===== config.mk =====
export PLATFORM = asap7
export DESIGN_NAME = pipe_hazard_ctrl
export DESIGN_NICKNAME = d
export VERILOG_FILES = /design/src/rtl/pipe_hazard_ctrl.sv
export SDC_FILE = /design/constraint.sdc
export NUM_CORES = 1
export LEC_CHECK = 0
export ABC_AREA = 1
export BUFFER_PORTS_ARGS = -buffer_cell BUFx4_ASAP7_75t_R
export CAP_MARGIN = 20
export CORE_ASPECT_RATIO = 1.5
export CORE_MARGIN = 1
export CORE_UTILIZATION = 25
export CORNER = BC
export DETAILED_ROUTE_END_ITERATION = 7
export PLACE_DENSITY = 0.5
export SLEW_MARGIN = 20
export SYNTH_ARGS = -nofsm -noshare
export SYNTH_HDL_FRONTEND = slang
export SYNTH_SLANG_ARGS = --single-unit

===== constraint.sdc =====
# times in ps, capacitances in fF
create_clock -name clock -period 400 [get_ports clock]
set_input_delay 40 -clock clock [delete_from_list [all_inputs] [get_ports clock]]
set_output_delay 40 -clock clock [all_outputs]
set_load 2 [all_outputs]

===== src/rtl/pipe_hazard_ctrl.sv =====
// pipe_hazard_ctrl: stall/flush sequencer for the 5-stage LEGv8 pipeline (load-use, memory wait with timeout, MEM-stage branch).
// Optional perf counters enabled by defining PIPE_HAZARD_PERF_EN.
module pipe_hazard_ctrl #(
  parameter logic [4:0] XZR_IDX     = 5'd31,
  parameter int         MEM_TIMEOUT = 255,
  parameter int         TO_W        = 16
) (
  input  logic        clock,
  input  logic        reset,
  input  logic        id_valid,
  input  logic [4:0]  id_rs1,
  input  logic [4:0]  id_rs2,
  input  logic        ex_memRead,
  input  logic [4:0]  ex_rd,
  input  logic        mem_access,
  input  logic        mem_ready,
  input  logic        mem_branch_taken,
  output logic        pc_en,
  output logic        pc_sel_branch,
  output logic        if_id_en,
  output logic        id_ex_en,
  output logic        ex_mem_en,
  output logic        mem_wb_en,
  output logic        if_id_flush,
  output logic        id_ex_flush,
  output logic        ex_mem_flush,
  output logic        mem_wb_flush,
  output logic        halted,
  output logic [31:0] stall_cycles,
  output logic [31:0] flush_count
);
  typedef enum logic [1:0] {RUN, MEM_WAIT, HALT} state_e;
  state_e state_q, state_d;
  logic [TO_W-1:0] wait_cnt_q, wait_cnt_d;
  logic mem_wait, load_use;
  assign mem_wait = (state_q != HALT) && mem_access && !mem_ready;
  assign load_use = id_valid && ex_memRead && (ex_rd != XZR_IDX) && (ex_rd == id_rs1 || ex_rd == id_rs2);
  always_comb begin
    state_d       = state_q;
    wait_cnt_d    = wait_cnt_q;
    pc_en         = 1'b1;
    pc_sel_branch = 1'b0;
    if_id_en      = 1'b1;
    id_ex_en      = 1'b1;
    ex_mem_en     = 1'b1;
    mem_wb_en     = 1'b1;
    if_id_flush   = 1'b0;
    id_ex_flush   = 1'b0;
    ex_mem_flush  = 1'b0;
    mem_wb_flush  = 1'b0;
    halted        = 1'b0;
    if (reset) begin
      pc_en        = 1'b0;
      if_id_flush  = 1'b1;
      id_ex_flush  = 1'b1;
      ex_mem_flush = 1'b1;
      mem_wb_flush = 1'b1;
    end else if (state_q == HALT) begin
      pc_en     = 1'b0;
      if_id_en  = 1'b0;
      id_ex_en  = 1'b0;
      ex_mem_en = 1'b0;
      mem_wb_en = 1'b0;
      halted    = 1'b1;
    end else if (mem_wait) begin
      pc_en        = 1'b0;
      if_id_en     = 1'b0;
      id_ex_en     = 1'b0;
      ex_mem_en    = 1'b0;
      mem_wb_flush = 1'b1;
      wait_cnt_d   = wait_cnt_q + TO_W'(1);
      state_d      = (wait_cnt_q == TO_W'(MEM_TIMEOUT - 1)) ? HALT : MEM_WAIT;
    end else begin
      state_d    = RUN;
      wait_cnt_d = '0;
      if (mem_branch_taken) begin
        pc_sel_branch = 1'b1;
        if_id_flush   = 1'b1;
        id_ex_flush   = 1'b1;
        ex_mem_flush  = 1'b1;
      end else if (load_use) begin
        pc_en       = 1'b0;
        if_id_en    = 1'b0;
        id_ex_flush = 1'b1;
      end
    end
  end
  always_ff @(posedge clock) begin
    if (reset) begin
      state_q    <= RUN;
      wait_cnt_q <= '0;
    end else begin
      state_q    <= state_d;
      wait_cnt_q <= wait_cnt_d;
    end
  end
`ifdef PIPE_HAZARD_PERF_EN
  logic [31:0] stall_q, flush_q;
  always_ff @(posedge clock) begin
    if (reset) begin
      stall_q <= '0;
      flush_q <= '0;
    end else begin
      stall_q <= stall_q + 32'(!pc_en);
      flush_q <= flush_q + 32'(pc_sel_branch);
    end
  end
  assign stall_cycles = stall_q;
  assign flush_count  = flush_q;
`else
  assign stall_cycles = 32'd0;
  assign flush_count  = 32'd0;
`endif
endmodule


===== asap7_excerpts/config.mk =====
# Excerpt of asap7/config.mk
# A value set with ?= is a default, which the design's own settings replace.
export DONT_USE_CELLS          = *x1p*_ASAP7* *xp*_ASAP7*
export DONT_USE_CELLS          += SDF* ICG*
export MIN_ROUTING_LAYER       ?= M2
export MIN_CLK_ROUTING_LAYER   ?= M4
export MAX_ROUTING_LAYER       ?= M7

===== asap7_excerpts/tech.lef =====
# Excerpt of asap7/lef/asap7_tech_1x_201209.lef
LAYER M2
  TYPE ROUTING ;
  DIRECTION HORIZONTAL ;
  WIDTH 0.018 ;
  PITCH 0.045 0.036 ;
END M2
LAYER M3
  TYPE ROUTING ;
  DIRECTION VERTICAL ;
  PITCH 0.036 ;
  WIDTH 0.018 ;
END M3
LAYER M4
  TYPE ROUTING ;
  DIRECTION HORIZONTAL ;
  PITCH 0.048 ;
  WIDTH 0.024 ;
END M4
LAYER M5
  TYPE ROUTING ;
  DIRECTION VERTICAL ;
  PITCH 0.048 ;
  WIDTH 0.024 ;
END M5
LAYER M6
  TYPE ROUTING ;
  DIRECTION HORIZONTAL ;
  PITCH 0.064 ;
  WIDTH 0.032 ;
END M6
LAYER M7
  TYPE ROUTING ;
  DIRECTION VERTICAL ;
  PITCH 0.064 ;
  WIDTH 0.032 ;
  TYPE ROUTING ;
  DIRECTION VERTICAL ;
END M7
# Excerpt of asap7/lef/asap7sc7p5t_28_R_1x_220121a.lef
SITE asap7sc7p5t
  CLASS CORE ;
  SIZE 0.054 BY 0.270 ;
END asap7sc7p5t

===== asap7_excerpts/setRC.tcl =====
# Excerpt of asap7/setRC.tcl
# kohm/um and fF/um, for estimates until the routed wires are extracted.
set_layer_rc -layer M2 -resistance 4.62311E-02 -capacitance 1.84542E-01
set_layer_rc -layer M3 -resistance 3.63251E-02 -capacitance 1.53955E-01
set_layer_rc -layer M4 -resistance 2.03083E-02 -capacitance 1.89434E-01
set_layer_rc -layer M5 -resistance 1.93005E-02 -capacitance 1.71593E-01
set_layer_rc -layer M6 -resistance 1.18619E-02 -capacitance 1.76146E-01
set_layer_rc -layer M7 -resistance 1.25311E-02 -capacitance 1.47030E-01
set_wire_rc -signal -resistance 3.23151E-02 -capacitance 1.73323E-01
set_wire_rc -clock -resistance 5.13971E-02 -capacitance 1.44549E-01

===== asap7_excerpts/cells.lib =====
/* Parts of the Liberty data used for synthesis and timing (excerpt, values as in the source).
   Cells: for some kinds of gate, the type with the most instances after synthesis of the first run.
   It also covers part of the worst setup path after synthesis of the first run. Some of that path's
   arcs have their delay table, with only the index points near the path's slews and loads. Further
   tables are examples, with their first few index points only. Units and nominal conditions, the
   same in each file, are given once. Everything else is left out. */
/* asap7/lib/NLDM/asap7sc7p5t_INVBUF_RVT_FF_nldm_220122.lib.gz */
library (asap7sc7p5t_INVBUF_RVT_FF_nldm_211120) {
  delay_model : table_lookup;
  capacitive_load_unit (1,ff);
  leakage_power_unit : "1pW";
  time_unit : "1ps";
  voltage_unit : "1V";
  nom_temperature : 0;
  nom_voltage : 0.77;
  operating_conditions (PVT_0P77V_0C) {
    process : 1;
    temperature : 0;
    voltage : 0.77;
  }
  lu_table_template (delay_template_7x7_x1) {
    variable_1 : input_net_transition;
    variable_2 : total_output_net_capacitance;
  }
  power_lut_template (power_template_7x7_x1) {
    variable_1 : input_transition_time;
    variable_2 : total_output_net_capacitance;
  }
  cell (BUFx2_ASAP7_75t_R) {
    area : 0.0729;
    leakage_power () {
      value : 86.9786;
    }
    pin (Y) {
      direction : output;
      function : "A";
      max_capacitance : 92.16;
      timing () {
        related_pin : "A";
        timing_sense : positive_unate;
        timing_type : combinational;
        cell_fall (delay_template_7x7_x1) {
          index_1 ("10, 20");
          index_2 ("1.44, 2.88");
          values ( \
            "15.033, 17.2451", \
            "18.1586, 20.3794" \
          );
        }
      }
      internal_power () {
        related_pin : "A";
        rise_power (power_template_7x7_x1) {
          index_1 ("5, 10");
          index_2 ("1.44, 2.88, 5.76");
          values ( \
            "0.225307, 0.235589, 0.246502", \
            "0.218563, 0.227516, 0.237905" \
          );
        }
      }
    }
    pin (A) {
      direction : input;
      capacitance : 0.577042;
      rise_capacitance : 0.577042;
      fall_capacitance : 0.576706;
    }
  }
  cell (INVx1_ASAP7_75t_R) {
    area : 0.04374;
    leakage_power () {
      value : 32.6162;
    }
    pin (Y) {
      direction : output;
      function : "!A";
      max_capacitance : 46.08;
    }
    pin (A) {
      direction : input;
      capacitance : 0.683716;
      rise_capacitance : 0.683678;
      fall_capacitance : 0.683716;
    }
  }
  cell (INVx2_ASAP7_75t_R) {
    area : 0.05832;
    pin (Y) {
      direction : output;
      function : "!A";
      max_capacitance : 92.16;
      timing () {
        related_pin : "A";
        timing_sense : negative_unate;
        timing_type : combinational;
        cell_rise (delay_template_7x7_x1) {
          index_1 ("10, 20, 40");
          index_2 ("1.44, 2.88, 5.76");
          values ( \
            "6.27745, 8.52927, 12.3304", \
            "8.25895, 11.2629, 15.8389", \
            "10.978, 14.9511, 21.1601" \
          );
        }
      }
    }
    pin (A) {
      direction : input;
      capacitance : 1.32045;
      rise_capacitance : 1.31949;
      fall_capacitance : 1.32045;
    }
  }
}
/* asap7/lib/NLDM/asap7sc7p5t_SIMPLE_RVT_FF_nldm_211120.lib.gz */
library (asap7sc7p5t_SIMPLE_RVT_FF_nldm_250407) {
  lu_table_template (delay_template_7x7) {
    variable_1 : input_net_transition;
    variable_2 : total_output_net_capacitance;
  }
  cell (NAND2x1_ASAP7_75t_R) {
    area : 0.08748;
    pin (Y) {
      direction : output;
      function : "(!A) + (!B)";
      max_capacitance : 46.08;
      timing () {
        related_pin : "B";
        timing_sense : negative_unate;
        timing_type : combinational;
        cell_rise (delay_template_7x7) {
          index_1 ("10, 20, 40");
          index_2 ("1.44, 2.88, 5.76");
          values ( \
            "9.91639, 13.8902, 21.6295", \
            "12.84, 17.2648, 25.0184", \
            "16.99, 22.7989, 31.8865" \
          );
        }
      }
    }
    pin (A) {
      direction : input;
      capacitance : 1.07898;
      rise_capacitance : 1.07898;
      fall_capacitance : 1.04531;
    }
    pin (B) {
      direction : input;
      capacitance : 1.08055;
      rise_capacitance : 1.07894;
      fall_capacitance : 1.08055;
    }
  }
  cell (NOR2x2_ASAP7_75t_R) {
    area : 0.1458;
    pin (Y) {
      direction : output;
      function : "(!A * !B)";
      max_capacitance : 92.16;
      timing () {
        related_pin : "B";
        timing_sense : negative_unate;
        timing_type : combinational;
        cell_fall (delay_template_7x7) {
          index_1 ("10, 20, 40");
          index_2 ("2.88, 5.76");
          values ( \
            "9.18673, 12.7118", \
            "11.553, 15.7468", \
            "14.6501, 20.1329" \
          );
        }
      }
    }
    pin (A) {
      direction : input;
      capacitance : 2.10831;
      rise_capacitance : 2.03878;
      fall_capacitance : 2.10831;
    }
    pin (B) {
      direction : input;
      capacitance : 2.22658;
      rise_capacitance : 2.22658;
      fall_capacitance : 2.22236;
    }
  }
}
/* asap7/lib/NLDM/asap7sc7p5t_SEQ_RVT_FF_nldm_220123.lib */
library (asap7sc7p5t_SEQ_RVT_FF_nldm_220123) {
  lu_table_template (delay_template_7x7) {
    variable_1 : input_net_transition;
    variable_2 : total_output_net_capacitance;
  }
  power_lut_template (passive_power_template_7x1) {
    variable_1 : input_transition_time;
  }
  cell (DFFHQNx1_ASAP7_75t_R) {
    area : 0.2916;
    leakage_power () {
      value : 150.698;
    }
    pin (QN) {
      direction : output;
      function : "IQN";
      max_capacitance : 46.08;
      timing () {
        related_pin : "CLK";
        timing_sense : non_unate;
        timing_type : rising_edge;
        cell_fall (delay_template_7x7) {
          index_1 ("5, 10");
          index_2 ("0.72, 1.44, 2.88");
          values ( \
            "32.221, 35.789, 41.5655", \
            "33.746, 37.3171, 43.095" \
          );
        }
      }
    }
    pin (CLK) {
      direction : input;
      capacitance : 0.52201;
      rise_capacitance : 0.517449;
      fall_capacitance : 0.52201;
      internal_power () {
        when : "(!D * !QN)";
        fall_power (passive_power_template_7x1) {
          index_1 ("5, 10, 20");
          values ( \
            "0.729938, 0.724046, 0.718802" \
          );
        }
      }
    }
    pin (D) {
      direction : input;
      capacitance : 0.62135;
      rise_capacitance : 0.62135;
      fall_capacitance : 0.619256;
    }
    ff (IQN,IQNN) {
      clocked_on : "CLK";
      next_state : "!D";
    }
  }
}

[Use of the excerpt's cells after synthesis of the first run]
Cells by type
  BUFx2: number 66, area of all instances 4.811 µm²
  INVx1: number 25, area of all instances 1.094 µm²
  DFFHQNx1: number 18, area of all instances 5.249 µm²
  NAND2x1: number 16, area of all instances 1.400 µm²
  NOR2x2: number 5, area of all instances 0.729 µm²
  INVx2: number 1, area of all instances 0.058 µm²
  other types (25): number 89, area of all instances 10.439 µm²
  all cells: number 220, area of all instances 23.780 µm²

[Slew, load and delay along the worst setup path after synthesis of the first run]
Ideal clock, no wire load.
Launch
  path type: register -> output
  launch clock arrival: 0.0 ps
Arc by arc
  DFFHQNx1: arc CLK -> QN, transitions rise -> fall, input transition 0.0 ps, fanout 1, load capacitance 1.32 fF, arc delay 33.7 ps
  INVx2: arc A -> Y, transitions fall -> rise, input transition 16.6 ps, fanout 3, load capacitance 1.84 fF, arc delay 8.3 ps
  AND2x2: arc A -> Y, transitions rise -> rise, input transition 9.9 ps, fanout 1, load capacitance 1.33 fF, arc delay 15.4 ps
  BUFx6f: arc A -> Y, transitions rise -> rise, input transition 8.4 ps, fanout 10, load capacitance 13.09 fF, arc delay 17.6 ps
  NOR2x2: arc B -> Y, transitions rise -> fall, input transition 16.5 ps, fanout 4, load capacitance 5.03 fF, arc delay 13.7 ps
  NAND2x1: arc B -> Y, transitions fall -> rise, input transition 20.8 ps, fanout 3, load capacitance 2.89 fF, arc delay 17.5 ps
  AND2x2: arc A -> Y, transitions rise -> rise, input transition 22.2 ps, fanout 3, load capacitance 3.14 fF, arc delay 20.6 ps
  INVx1: arc A -> Y, transitions rise -> fall, input transition 13.7 ps, fanout 2, load capacitance 2.58 fF, arc delay 11.7 ps
  BUFx2: arc A -> Y, transitions fall -> fall, input transition 15.5 ps, fanout 1, load capacitance 2.00 fF, arc delay 17.6 ps
End of the path
  arrival time: 156.1 ps
  required time: 360.0 ps
  slack: 203.9 ps

==> key figures, run 1 <==
Run status
  – Outcome: completed

CTS
  – Clock Root Buffer: BUFx4
  – Clk slew on worst S/H paths: 16 ps
  – CTS tree: built
  – Clk sinks: 18
  – Worst skew pair latency: 38 ps
  – H-tree depth: 1
  – CTS buffer count: 3
  – Post-CTS setup buffer count: 0
  – CTS Buffer Depth: 2
  – # resized after CTS: 0
  – Hold-fix buffers, CTS: 0

STA
  – Unrepaired setup endpoints after global routing: no
  – F_max: 4.01 GHz
  – Setup Skew: 1.84 ps
  – Final setup viols: 0
  – Hold Slack: 34.4 ps
  – Setup TNS: 0 ps
  – PnR worst setup slack: 150 ps
  – Tmin final: 250 ps
  – Final Hold Viols: 0
  – Rel. slew slack: 84.4%
  – Final period utilization: 62.4%
  – Max-slew violation count: 0
  – Worst slew pin tran: 49.9 ps

Route
  – M3 WL post-DR: 219 um
  – Post-route DRC: 0
  – Wire length on M2: 121 um
  – Routed Antenna Nets: 0
  – Final wirelength: 446 um
  – Number of detailed-route iterations in the first pass: 2
  – Average routed wire per standard cell: 1.33 um
  – Routed vias: 1491
  – DR WL M4: 77 um
  – Initial DRC count: 21
  – DR top layer: M5
  – DR vias/cell: 4.45

Die
  – Die width: 9.96 um
  – Die area: 139 um^2
  – Die H: 13.9 um
  – Initial Util: 26.0%
  – FP Rows: 43
  – Ports: 97
  – Core ar.: 91.5 um^2

Power
  – Flop pwr share: 46.0%
  – Sw frac: 30.0%
  – Psw: 45.1 uW
  – Design Power: 150 uW
  – Worst vdd ir: 1200 uV
  – Comb pwr share: 27.5%
  – Power Internal: 105 uW
  – Pleak: 15.3 nW
  – P per Cell Area: 5460 nW/um^2
  – Clock Power Share: 26.5%

Worst setup path
  – Element type at the critical path start: flip-flop
  – Max Fanout on Critical Path: 10
  – Max incr delay on CP: 39 ps
  – Crit path top cell by count: AND2x2
  – Critical path, cell by cell: INVx2, AND2x2, NOR2x2, NAND2x1, AND2x2, INVx1, BUFx4
  – Setup Crit Path Kind: reg2out
  – WP data required: 360 ps
  – Crit. End Element: output port
  – Critical path arrival: 210 ps
  – Slowest CP cell: DFFHQNx1

Worst hold path
  – Min-delay worst type: in2reg

Synthesis
  – Sequential fraction of the synthesis area: 22.1%
  – Post-Syn Instances: 220
  – Syn Area/Cell: 0.108 um^2
  – Yosys cell types: 31
  – Post-synthesis cell area: 23.8 um^2
  – Syn. warnings: 1
  – FF+latch count, synth: 18

Final layout
  – Commonest non-fill, non-tap cell in the layout: TIELOx1
  – Util after Layout: 30.0%
  – Share of cells above drive strength 1: 26.5%
  – Area delta synth->final: 15.6%
  – Most frequent cells in the layout: TIELOx1 (64), BUFx4 (35), INVx1 (25)
  – N_diodes: 0
  – Nets: 273

Flow run
  – Maximum Capacitance Violations: 0

Global routing
  – Global-route wire length before repair: 711 um
  – Grt total ovfl: 0
  – Largest net degree at the start of global routing: 11
  – Gr usage total: 3.99%
  – Vias in the first global route: 1673

Place
  – Port bufs: 32
  – Gpl congestion: 0.503
  – Placement Setup Slack: 192 ps
  – Hpwl dp: 403 um
## registers in the layout, indices dropped and copies added (netlist names)
| register | flops |
|---|---|
| wait_cnt_q | 16 |
| state_q | 2 |
## synth_stat cells
cell type	count	area share, %
AND2x2	4	1.5
AND3x1	4	1.5
AND4x1	1	0.43
AO21x1	4	1.5
AO32x1	4	2.0
AOI211x1	1	0.74
AOI21x1	7	3.4
BUFx2	66	20
BUFx3	2	0.74
BUFx6f	1	0.61
DFFHQNx1	18	22
INVx1	25	4.6
INVx2	1	0.25
INVx4	1	0.37
INVx5	1	0.43
NAND2x1	16	5.9
NAND2x2	2	1.2
NAND3x1	5	3.4
NAND3x2	1	1.2
NOR2x1	17	6.3
NOR2x2	5	3.1
NOR3x1	2	1.3
OA211x2	1	0.49
OA21x2	3	1.3
OAI21x1	7	3.4
OAI22x1	2	1.2
OR4x1	5	2.1
OR5x1	1	0.49
TIELOx1	1	0.18
XNOR2x2	9	6.1
XOR2x2	3	2.0
## layout make-up
type                            instances  area (um^2)
Fill cell                             494         64.0
Tap cell                               86         2.51
Multi-Input combinational cell        104         12.0
Timing Repair Buffer                   32         3.27
Sequential cell                        18         5.25
Clock buffer                            3        0.306
Tie cell                               64         2.80
Inverter                               28         1.34
## critical path, delay by kind of cell, from the launching register on
family                 cells  cell delay (ps)
DFF                        1               38
buffers and inverters      3               37
and+or+nand+nor            4               94
## layer usage
metal,global-route usage (%),vias to the layer above
M3,8.53,114
M1,-,623
M7,0,-
M6,0,0
M2,5.89,716
M4,3.00,38
M5,2.15,0
## worst paths after layout
| check | slack (ps) | from | end | depth (start not counted) |
|---|---|---|---|---|
| max | 150 | state_q[1] | if_id_flush | 7 |
| min | 34 | reset | wait_cnt_q[5] | 3 |
| max reg2reg | 221 | wait_cnt_q[0] | wait_cnt_q[14] | 7 |
| min reg2reg | 37 | wait_cnt_q[7] | wait_cnt_q[7] | 1 |
## metrics by stage
stage	instance area, um^2	std cells
final	27.5	335
after CTS	27.5	335
after global placement	27.2	332
after floorplan	26.5	283
after global routing	27.5	335
after detailed placement	27.2	332
## power by group through the flow
stage | logic, mW | clock network [mW] | registers, mW
floorplan | 0.0414 | 0 | 0.0714
global placement | 0.0410 | 0 | 0.0715
detailed placement | 0.0410 | 0 | 0.0715
CTS | 0.0410 | 0.0411 | 0.0691
global route | 0.0436 | 0.0429 | 0.0690
finish | 0.0413 | 0.0398 | 0.0691
## cells by family after synthesis
logic type             Yosys count  share of synthesized area [%]
XOR/XNOR                        12                           8.09
other                            1                          0.184
buffers and inverters           97                           27.2
AO/OA/AOI/OAI                   29                           14.0
flip-flops                      18                           22.1
AND/OR/NAND/NOR                 63                           28.4
Note: power is estimated with default switching activity, not from simulation.
==> run 2, diff against run 1 <==
- clock period: 400 -> 250 ps (I/O delays scaled with it)
==> run 2 against run 1 <==
Effect of this change: sequential power up 61%; clock skew about the same; worst setup slack worse by 130 ps; count of clock-buffer cells in the layout unchanged; global-route usage up 0.071 points; critical path depth unchanged; sequential share of layout area unchanged; power up 59%; clock power up 57%; routed wire length down 1.1%; die area unchanged; register-to-register slack worse by 150 ps.
==> key figures, run 2 (synthesized netlist as in run 1, its figures left out) <==
Worst setup path
  – Max incr delay on CP: 38 ps
  – WP data required: 225 ps
  – Max Fanout on Critical Path: 10
  – Crit path top cell by count: AND2x2
  – Slowest CP cell: DFFHQNx1
  – CP bufs+invs: 2
  – Critical path arrival: 209 ps
  – Setup Crit Path Kind: reg2out
  – Element type at the critical path start: flip-flop
  – Critical path, cell by cell: INVx2, AND2x2, NOR2x2, NAND2x1, AND2x2, OAI21x1, BUFx4
  – CP top delay family: simple AND/OR/NAND/NOR gates
  – Crit. End Element: output port

Final layout
  – Util after Layout: 30.0%
  – Area delta synth->final: 15.6%
  – Nets: 273
  – Biggest register: wait_cnt_q
  – Most frequent cells in the layout: TIELOx1 (64), BUFx4 (35), INVx1 (25)
  – Max reg flops: 16
  – Share of cells above drive strength 1: 26.5%
  – N_diodes: 0
  – Reg area: 5.25 um^2
  – Finished Layout Cells: 335
  – Design area: 27.5 um^2
  – Multi-input logic area: 12.0 um^2
  – Layout filler cell count: 495
  – Commonest non-fill, non-tap cell in the layout: TIELOx1
  – Biggest regs: wait_cnt_q: 16 flops, state_q: 2 flops

Route
  – Routed vias: 1482
  – Routed Antenna Nets: 0
  – Average routed wire per standard cell: 1.32 um
  – Wire length on M2: 127 um
  – M3 WL post-DR: 206 um
  – DR vias/cell: 4.42
  – Final wirelength: 441 um
  – Number of detailed-route iterations in the first pass: 2
  – Initial DRC count: 6
  – Post-route DRC: 0
  – DR WL M4: 72 um

STA
  – Max-slew violation count: 0
  – Final Hold Viols: 0
  – Setup Skew: 1.86 ps
  – F_max: 4.28 GHz
  – Setup TNS: 0 ps
  – Unrepaired setup endpoints after global routing: no
  – PnR worst setup slack: 16.1 ps
  – Hold Slack: 20.4 ps
  – Tmin final: 234 ps
  – Final period utilization: 93.6%
  – Rel. slew slack: 84.7%
  – Worst slew pin tran: 49.1 ps
  – Final setup viols: 0

Die
  – Ports: 97
  – Initial Util: 26.0%
  – Die H: 13.9 um
  – Die width: 9.96 um
  – Core ar.: 91.5 um^2
  – Die area: 139 um^2
  – FP Rows: 43

Place
  – Port bufs: 32
  – Placement Setup Slack: 57.2 ps
  – Gpl congestion: 0.509
  – Placed Cells: 332
  – Hpwl dp: 399 um
  – Post-Place Cell Area: 27.2 um^2

Power
  – Design Power: 239 uW
  – Worst vdd ir: 2200 uV
  – P per Cell Area: 8700 nW/um^2
  – Pleak: 15.3 nW

Worst hold path
  – Min-delay worst type: in2reg

Flow run
  – Maximum Capacitance Violations: 0

CTS
  – # resized after CTS: 0
  – CTS Buffer Depth: 2
  – Post-CTS setup buffer count: 0
  – Hold-fix buffers, CTS: 0
  – Clk sinks: 18
  – CTS buffer count: 3
  – CTS tree: built
  – Clock Root Buffer: BUFx4
  – H-tree depth: 1
  – Worst skew pair latency: 38 ps
  – Clk slew on worst S/H paths: 15 ps

Run status
  – Outcome: completed

Global routing
  – Vias in the first global route: 1640
  – Grt total ovfl: 0
  – Global-route wire length before repair: 714 um
  – Gr usage total: 4.07%
  – Largest net degree at the start of global routing: 11
[run 2: cell counts in the layout (fill, tap and decap cells not counted)]
Identical to the previous run, type by type.
[run 2: layer usage]
metal / vias up / global-route usage (%) / share of wire, %
M1: 623 / - / -
M2: 702 / 6.41 / 29
M3: 118 / 8.24 / 47
M4: 39 / 2.70 / 16
M5: 0 / 2.65 / 7.7
M6: 0 / 0 / 0
M7: - / 0 / 0
[run 2: report_power, final]
group | internal, mW | leakage [nW] | switching [mW]
Sequential | 0.109 | 2.97 | 0.00128
Combinational | 0.0299 | 12.1 | 0.0362
Clock | 0.0290 | 0.228 | 0.0337
[run 2: area by class of cell]
class | instances | area share, %
tap | 86 | 9.12
timing repair buffer | 32 | 11.9
inverter | 28 | 4.88
multi-input combinational | 104 | 43.7
sequential | 18 | 19.1
tie | 64 | 10.2
clock buffer | 3 | 1.11
[run 2: final timing paths]
check / slack, ps / start / end / cells after the start
worst min register to register: 37 / wait_cnt_q[7] / wait_cnt_q[7] / 1
worst max-delay path: 16 / state_q[1] / id_ex_flush / 7
worst min-delay path: 20 / reset / wait_cnt_q[5] / 3
worst max register to register: 73 / wait_cnt_q[0] / wait_cnt_q[14] / 7
[run 2: worst min-delay path, delay by kind of cell]
kind | cells | cell delay (ps)
buffers and inverters | 1 | 18
and+or+nand+nor | 2 | 27
